<file path="config.mk">
export PLATFORM = ihp-sg13g2
export DESIGN_NAME = flag_branch_unit
export DESIGN_NICKNAME = d
export VERILOG_FILES = /design/src/rtl/flag_branch_unit_pkg.sv /design/src/rtl/flag_branch_unit_br_cond_eval.sv /design/src/rtl/flag_branch_unit.sv
export SDC_FILE = /design/constraint.sdc
export NUM_CORES = 1
export LEC_CHECK = 0
export BUFFER_PORTS_ARGS = -buffer_cell sg13g2_buf_4
export CAP_MARGIN = 20
export CORE_AREA = 20 20 83 86
export CTS_CLUSTER_SIZE = 6
export DETAILED_ROUTE_END_ITERATION = 8
export DIE_AREA = 0 0 103 106
export PLACE_DENSITY = 0.37
export SLEW_MARGIN = 20
export SYNTH_ARGS = -nofsm -noshare
export SYNTH_HDL_FRONTEND = slang
export SYNTH_SLANG_ARGS = --single-unit
</file>
<file path="constraint.sdc">
create_clock -name clk -period 2.35 [get_ports clk]
set_clock_uncertainty 0.1 [all_clocks]
set_input_delay 0 -clock clk [delete_from_list [all_inputs] [get_ports clk]]
set_output_delay 0 -clock clk [all_outputs]
set_load 0.01 [all_outputs]
</file>
<file path="src/rtl/flag_branch_unit_pkg.sv">
// Shared definitions for the EX-stage flag/branch unit: ALU op encodings,
// flag bit positions, branch condition codes, FSM state and the per-op
// flag update mask.
package flag_branch_unit_pkg;

  localparam int unsigned FLAG_W    = 3;
  localparam int unsigned ALU_CTL_W = 3;
  localparam int unsigned CCC_W     = 3;

  localparam int unsigned FLAG_N = 0;
  localparam int unsigned FLAG_V = 1;
  localparam int unsigned FLAG_Z = 2;

  typedef enum logic [ALU_CTL_W-1:0] {
    ALU_ADD    = 3'b000,
    ALU_SUB    = 3'b001,
    ALU_PADDSB = 3'b010,
    ALU_RED    = 3'b011,
    ALU_SLL    = 3'b100,
    ALU_SRA    = 3'b101,
    ALU_ROR    = 3'b110,
    ALU_XOR    = 3'b111
  } alu_op_e;

  typedef enum logic [CCC_W-1:0] {
    CC_NE     = 3'b000,
    CC_EQ     = 3'b001,
    CC_GT     = 3'b010,
    CC_LT     = 3'b011,
    CC_GTE    = 3'b100,
    CC_LTE    = 3'b101,
    CC_OVFL   = 3'b110,
    CC_UNCOND = 3'b111
  } cc_e;

  // Flag payload; member order matches the bus bit order Z/V/N = [2]/[1]/[0].
  typedef struct packed {
    logic z;
    logic v;
    logic n;
  } alu_flags_t;

  typedef enum logic {
    ST_IDLE  = 1'b0,
    ST_FLUSH = 1'b1
  } fbu_state_e;

  // Which flag bits each ALU op is allowed to write.
  function automatic logic [FLAG_W-1:0] flag_update_mask(input logic [ALU_CTL_W-1:0] ctl);
    logic [FLAG_W-1:0] mask;
    mask = '0;
    case (alu_op_e'(ctl))
      ALU_ADD, ALU_SUB:                  mask = 3'b111;
      ALU_SLL, ALU_SRA, ALU_ROR, ALU_XOR: mask = 3'b100;
      ALU_PADDSB, ALU_RED:               mask = 3'b000;
    endcase
    return mask;
  endfunction

endpackage

</file>
<file path="src/rtl/flag_branch_unit_br_cond_eval.sv">
// br_cond_eval: combinational branch condition decode.
// Ports:
//   i_flags  [2:0]  flags, [2]=Z [1]=V [0]=N
//   i_ccc    [2:0]  branch condition code
//   o_cond          condition satisfied
module br_cond_eval
  import flag_branch_unit_pkg::*;
(
  input  logic [FLAG_W-1:0] i_flags,
  input  logic [CCC_W-1:0]  i_ccc,
  output logic              o_cond
);

  alu_flags_t w_f;

  always_comb begin
    w_f    = alu_flags_t'(i_flags);
    o_cond = 1'b0;
    case (cc_e'(i_ccc))
      CC_NE:     o_cond = ~w_f.z;
      CC_EQ:     o_cond = w_f.z;
      CC_GT:     o_cond = ~w_f.z & ~w_f.n;
      // Z=1 or (Z=0 and N=0) reduces to Z=1 or N=0.
      CC_GTE:    o_cond = w_f.z | ~w_f.n;
      CC_LT:     o_cond = w_f.n;
      CC_LTE:    o_cond = w_f.n | w_f.z;
      CC_OVFL:   o_cond = w_f.v;
      CC_UNCOND: o_cond = 1'b1;
    endcase
  end

endmodule

</file>
<file path="src/rtl/flag_branch_unit.sv">
// flag_branch_unit: latches ALU flags under a per-op mask, evaluates branch
// conditions and sequences the post-branch flush of IF/ID.
// Optional feature macro: FLAG_BYPASS_EN (same-cycle flag bypass to the
// branch evaluator; br_stall tied 0). Undefined: a branch coinciding with a
// flag write stalls one cycle.
// Ports:
//   clk, rst_n        clock, async active-low reset
//   alu_flags [2:0]   ALU flags Z/V/N
//   alu_ctl   [2:0]   ALU op code
//   flag_we           flag-writing ALU op in EX
//   br_valid          conditional branch in EX
//   br_ccc    [2:0]   branch condition code
//   flags_q   [2:0]   registered flags
//   br_taken          combinational redirect pulse
//   flush             registered IF/ID squash
//   br_stall          combinational hold-branch request
module flag_branch_unit
  import flag_branch_unit_pkg::*;
#(
  parameter int unsigned FLUSH_CYCLES = 2
) (
  input  logic                 clk,
  input  logic                 rst_n,
  input  logic [FLAG_W-1:0]    alu_flags,
  input  logic [ALU_CTL_W-1:0] alu_ctl,
  input  logic                 flag_we,
  input  logic                 br_valid,
  input  logic [CCC_W-1:0]     br_ccc,
  output logic [FLAG_W-1:0]    flags_q,
  output logic                 br_taken,
  output logic                 flush,
  output logic                 br_stall
);

  localparam int unsigned CNT_W = $clog2(FLUSH_CYCLES + 1);

  fbu_state_e        r_state;
  fbu_state_e        w_state_nxt;
  logic [CNT_W-1:0]  r_cnt;
  logic [CNT_W-1:0]  w_cnt_nxt;
  logic              r_flush;
  logic [FLAG_W-1:0] r_flags;
  logic [FLAG_W-1:0] w_mask;
  logic [FLAG_W-1:0] w_flags_merged;
  logic [FLAG_W-1:0] w_flags_eff;
  logic              w_idle;
  logic              w_flag_wr;
  logic              w_stall;
  logic              w_cond;
  logic              w_taken;

  assign w_idle         = (r_state == ST_IDLE);
  assign w_flag_wr      = flag_we & w_idle;
  assign w_mask         = flag_update_mask(alu_ctl);
  assign w_flags_merged = (r_flags & ~w_mask) | (alu_flags & w_mask);

`ifdef FLAG_BYPASS_EN
  assign w_flags_eff = w_flag_wr ? w_flags_merged : r_flags;
  assign w_stall     = 1'b0;
`else
  assign w_flags_eff = r_flags;
  // Flags are in flight this cycle: hold the branch until they land.
  assign w_stall     = w_idle & br_valid & flag_we;
`endif

  br_cond_eval u_cond (
    .i_flags (w_flags_eff),
    .i_ccc   (br_ccc),
    .o_cond  (w_cond)
  );

  // Branches arriving during FLUSH are squashed bubbles and never taken.
  assign w_taken = w_idle & br_valid & ~w_stall & w_cond;

  // Flag register; writes are suppressed while younger ops are being flushed.
  always_ff @(posedge clk or negedge rst_n) begin
    if (!rst_n) begin
      r_flags <= '0;
    end else if (w_flag_wr) begin
      r_flags <= w_flags_merged;
    end
  end

  // State register, flush counter and registered flush output.
  always_ff @(posedge clk or negedge rst_n) begin
    if (!rst_n) begin
      r_state <= ST_IDLE;
      r_cnt   <= '0;
      r_flush <= 1'b0;
    end else begin
      r_state <= w_state_nxt;
      r_cnt   <= w_cnt_nxt;
      r_flush <= (w_state_nxt == ST_FLUSH);
    end
  end

  // Next-state logic.
  always_comb begin
    w_state_nxt = r_state;
    w_cnt_nxt   = r_cnt;
    case (r_state)
      ST_IDLE: begin
        if (w_taken) begin
          w_state_nxt = ST_FLUSH;
          w_cnt_nxt   = CNT_W'(FLUSH_CYCLES);
        end
      end
      ST_FLUSH: begin
        if (r_cnt == CNT_W'(1)) begin
          w_state_nxt = ST_IDLE;
          w_cnt_nxt   = '0;
        end else begin
          w_cnt_nxt = r_cnt - CNT_W'(1);
        end
      end
    endcase
  end

  // Outputs.
  always_comb begin
    flags_q  = r_flags;
    flush    = r_flush;
    br_taken = w_taken;
    br_stall = w_stall;
  end

endmodule

</file>
==> flow_summary.html <==
<table>
<tr><th>Metric</th><th>Value</th></tr>
<tr><th colspan="2">Worst setup path</th></tr>
<tr><td>Max FO, Critical Path</td><td>4</td></tr>
<tr><td>Required arrival time at the worst endpoint</td><td>2.25 ns</td></tr>
<tr><td>CP peak stage delay</td><td>0.22 ns</td></tr>
<tr><td>Crit Path Class</td><td>flop to primary output</td></tr>
<tr><td>Top delay family on crit path</td><td>simple AND/OR/NAND/NOR gates</td></tr>
<tr><td>Count of buffer and inverter cells on the critical path</td><td>2</td></tr>
<tr><td>Crit path arrival time</td><td>0.88 ns</td></tr>
<tr><td>Kind of end point of the critical path</td><td>primary output</td></tr>
<tr><td>Series of cell instances along the critical path</td><td>nor2_2 &gt; o21ai_1 &gt; and3_1 &gt; nand2b_2 &gt; inv_2 &gt; buf_4</td></tr>
<tr><td>Worst Setup Start Kind</td><td>flop</td></tr>
<tr><td>Critical-path top delay cell</td><td>dfrbpq_1</td></tr>
<tr><th colspan="2">Synthesis</th></tr>
<tr><td>Netlist area before placement</td><td>615 sq um</td></tr>
<tr><td>Number of nets in the synthesized netlist</td><td>51</td></tr>
<tr><td>Area share of and/or/nand/nor cells after synthesis</td><td>25.4%</td></tr>
<tr><td>Post-synthesis cell count</td><td>38</td></tr>
<tr><td>Number of library cell types mapped by synthesis</td><td>20</td></tr>
<tr><td>Share of the yosys chip area belonging to registers</td><td>47.8%</td></tr>
<tr><td>Compound-gate portion of the synthesized area</td><td>10.9%</td></tr>
<tr><td>Synthesized area per cell</td><td>16.2 sq um</td></tr>
<tr><td>Combinational family with the most area after synthesis</td><td>simple AND/OR/NAND/NOR gates</td></tr>
<tr><td>Number of storage elements in the synthesis netlist</td><td>6</td></tr>
<tr><td>Area share of xor/xnor cells in the synthesized design</td><td>2.36%</td></tr>
<tr><td>Post-synthesis mux area share</td><td>8.85%</td></tr>
<tr><td>Total of warnings raised by yosys</td><td>1</td></tr>
<tr><th colspan="2">Drt</th></tr>
<tr><td>DR iter-0 viols</td><td>9</td></tr>
<tr><td>Routed wire length</td><td>1410 um</td></tr>
<tr><td>Detailed Routing Iterations Pass 1</td><td>2</td></tr>
<tr><td>DR vias/cell</td><td>5.11</td></tr>
<tr><td>Detail-routed net length per standard cell</td><td>22.7 um</td></tr>
<tr><td>Remaining DRCs</td><td>0</td></tr>
<tr><td>Via total after detailed routing</td><td>317</td></tr>
<tr><td>Number of nets with antenna violations after detailed routing</td><td>0</td></tr>
<tr><th colspan="2">Timing</th></tr>
<tr><td>Pins over their slew limit</td><td>0</td></tr>
<tr><td>Endpoints failing hold</td><td>0</td></tr>
<tr><td>Worst slew pin tran</td><td>0.125 ns</td></tr>
<tr><td>Final critical-path required period</td><td>0.975 ns</td></tr>
<tr><td>Achievable clock frequency</td><td>1030 MHz</td></tr>
<tr><td>Worst slew slack as a fraction of its limit</td><td>95.0%</td></tr>
<tr><td>Accumulated negative setup slack</td><td>0 ns</td></tr>
<tr><td>Final Cycle Share</td><td>41.5%</td></tr>
<tr><td>Setup-violating endpoint count in the final report</td><td>0</td></tr>
<tr><td>RSZ-0062 raised after global routing</td><td>false</td></tr>
<tr><td>Pins over their fanout limit</td><td>0</td></tr>
<tr><th colspan="2">CTS</th></tr>
<tr><td>Cell at the root of the clock tree</td><td>buf_2</td></tr>
<tr><td>Clock-pin transition on the worst setup and hold timing paths</td><td>0.04 ns</td></tr>
<tr><td>Maximum count of clock buffers along a single path</td><td>2</td></tr>
<tr><td>Number of buffers created by CTS</td><td>3</td></tr>
<tr><td>Level count of the clock H-tree</td><td>1</td></tr>
<tr><td>Post-CTS sizing</td><td>0</td></tr>
<tr><td>Number of clock sinks seen by CTS</td><td>6</td></tr>
<tr><td>Clock tree from TritonCTS</td><td>done</td></tr>
<tr><td>Worst-skew pair later-pin latency</td><td>0.14 ns</td></tr>
<tr><th colspan="2">Floorplan</th></tr>
<tr><td>Number of cell rows</td><td>16</td></tr>
<tr><td>Area enclosed by the die boundary</td><td>0.0109 sq mm</td></tr>
<tr><td>Die height</td><td>106 um</td></tr>
<tr><td>Std-Cell Core Area</td><td>0.00377 sq mm</td></tr>
<tr><td>Number of top-level pins</td><td>19</td></tr>
<tr><td>Chip width</td><td>103 um</td></tr>
<tr><td>Initial Util</td><td>16.3%</td></tr>
<tr><td>Tap cells</td><td>0</td></tr>
<tr><th colspan="2">Min path</th></tr>
<tr><td>Worst min path class</td><td>input port to flop</td></tr>
<tr><th colspan="2">Placement</th></tr>
<tr><td>Instance count after placement with tap cells included</td><td>55</td></tr>
<tr><td>Estimated wirelength of the detail-placed design</td><td>1190 um</td></tr>
<tr><td>Final weighted congestion in routability-driven placement</td><td>0.504</td></tr>
<tr><td>I/O Buffers</td><td>17</td></tr>
<tr><th colspan="2">Job</th></tr>
<tr><td>Max cap viols</td><td>0</td></tr>
<tr><th colspan="2">Status</th></tr>
<tr><td>Run status</td><td>finished, final reports clean</td></tr>
<tr><th colspan="2">Layout</th></tr>
<tr><td>Non-filler cells in the finished layout</td><td>62</td></tr>
<tr><td>Area Overhead vs Synth</td><td>55.2%</td></tr>
<tr><td>Fraction of layout cells with a size suffix above 1</td><td>38.7%</td></tr>
<tr><td>Total number of nets in the final design</td><td>77</td></tr>
<tr><td>Layout Utilization</td><td>25.3%</td></tr>
<tr><td>Antenna diode count</td><td>0</td></tr>
<tr><th colspan="2">Global route</th></tr>
<tr><td>Leftover overflow at the end of global routing</td><td>0</td></tr>
<tr><td>Largest net degree at the start of global routing</td><td>7</td></tr>
<tr><td>First-pass GRT wire length</td><td>2170 um</td></tr>
<tr><td>GRT Resource Usage Total</td><td>1.93%</td></tr>
<tr><td>Initial antenna violation count</td><td>0</td></tr>
<tr><td>Via count of the first global-routing pass</td><td>378</td></tr>
<tr><th colspan="2">Power and ir drop</th></tr>
<tr><td>Maximum vdd ir drop</td><td>0.00175 V</td></tr>
<tr><td>Pwr/cell area</td><td>455 mW/mm^2</td></tr>
<tr><td>Leak</td><td>182 nW</td></tr>
<tr><td>Total power after layout</td><td>434 uW</td></tr>
</table>
## final cells by class
type,instances,area [sq um]
Inverter,5,29.0
Sequential cell,6,294
Clock buffer,3,27.2
Timing Repair Buffer,21,312
Fill cell,269,2820
Multi-Input combinational cell,27,292
## through the flow
step           instance area (sq um)  hold WS, ns  setup slack (ns)
2_1_floorplan                    615      -0.0206              1.48
3_3_place_gp                     862       0.0965              1.42
3_5_place_dp                     862       0.0977              1.43
4_1_cts                          954       0.0346              1.36
5_1_grt                          954       0.0508              1.28
6_report                         954       0.0387              1.37
## cell usage after synthesis
library cell / count / area (sq um)
dfrbpq_1: 6 / 294
inv_1: 4 / 21.8
mux2_1: 3 / 54.4
nand2_1: 3 / 21.8
o21ai_1: 3 / 27.2
a21oi_1: 2 / 18.1
a22oi_1: 2 / 21.7
nand2b_1: 2 / 18.1
nor2b_1: 2 / 18.1
and2_1: 1 / 9.07
and3_1: 1 / 12.7
inv_2: 1 / 7.26
nand2b_2: 1 / 14.5
nand3_1: 1 / 9.07
nor2_1: 1 / 7.26
nor2_2: 1 / 10.9
nor2b_2: 1 / 12.7
nor3_1: 1 / 9.07
or3_1: 1 / 12.7
xor2_1: 1 / 14.5
## where the power goes
group	internal, mW	switching [mW]
registers	0.209	0.0326
logic	0.0926	0.0531
clock network	0.0250	0.0216
total	0.326	0.107
## cells in the final DEF (no fill, tap or decap), drive strengths merged, types with 2 or more instances in the layout
cell,instances
a21oi,2
a22oi,2
buf,20
inv,5
o21ai,3
mux2,3
nor2b,3
dlygate4sd3,4
nor2,2
nand2b,3
nand2,3
dfrbpq,6
## layer usage
layer / part of all wire, % / global-route usage [%] / routed length (um)
Metal3: 56 / 3.82 / 788
Metal2: 44 / 3.86 / 617
Metal4: 0 / 0 / 0
Metal5: 0 / 0 / 0
## worst paths after layout
path	start	end	slack [ns]	cells past startpoint
max	flags_q[2]	br_taken	1.37	6
min	alu_ctl[1]	flags_q[2]	0.04	3
max reg2reg	flags_q[0]	r_cnt[0]	1.42	6
min reg2reg	r_cnt[0]	r_cnt[0]	0.21	2
max in group asynchronous	rst_n	r_cnt[1]	1.80	2
min in group asynchronous	rst_n	r_cnt[0]	0.33	2
## sequential cells by signal, summed over array words and instances (netlist names)
signal,cells
flags_q,3
flush,1
r_cnt,2
## cells by family after synthesis
kind of cell | after synthesis
xor+xnor | 1
flops | 6
compound gates | 7
mux | 3
buf+inv | 5
simple gates | 16
## worst register-to-register path, stage delays in order (launching register included)
cell and delay (ns):
dfrbpq_1 0.23, and2_1 0.11, a22oi_1 0.06, a21oi_1 0.08, nand2b_2 0.11, inv_2 0.04, o21ai_1 0.08
## repair_timing
item                      in CTS  in global routing
hold buffers                   4                  0
hold endpoints to repair       9                  0
setup buffers                  0                  0
Note: power is estimated with default switching activity, not from simulation.
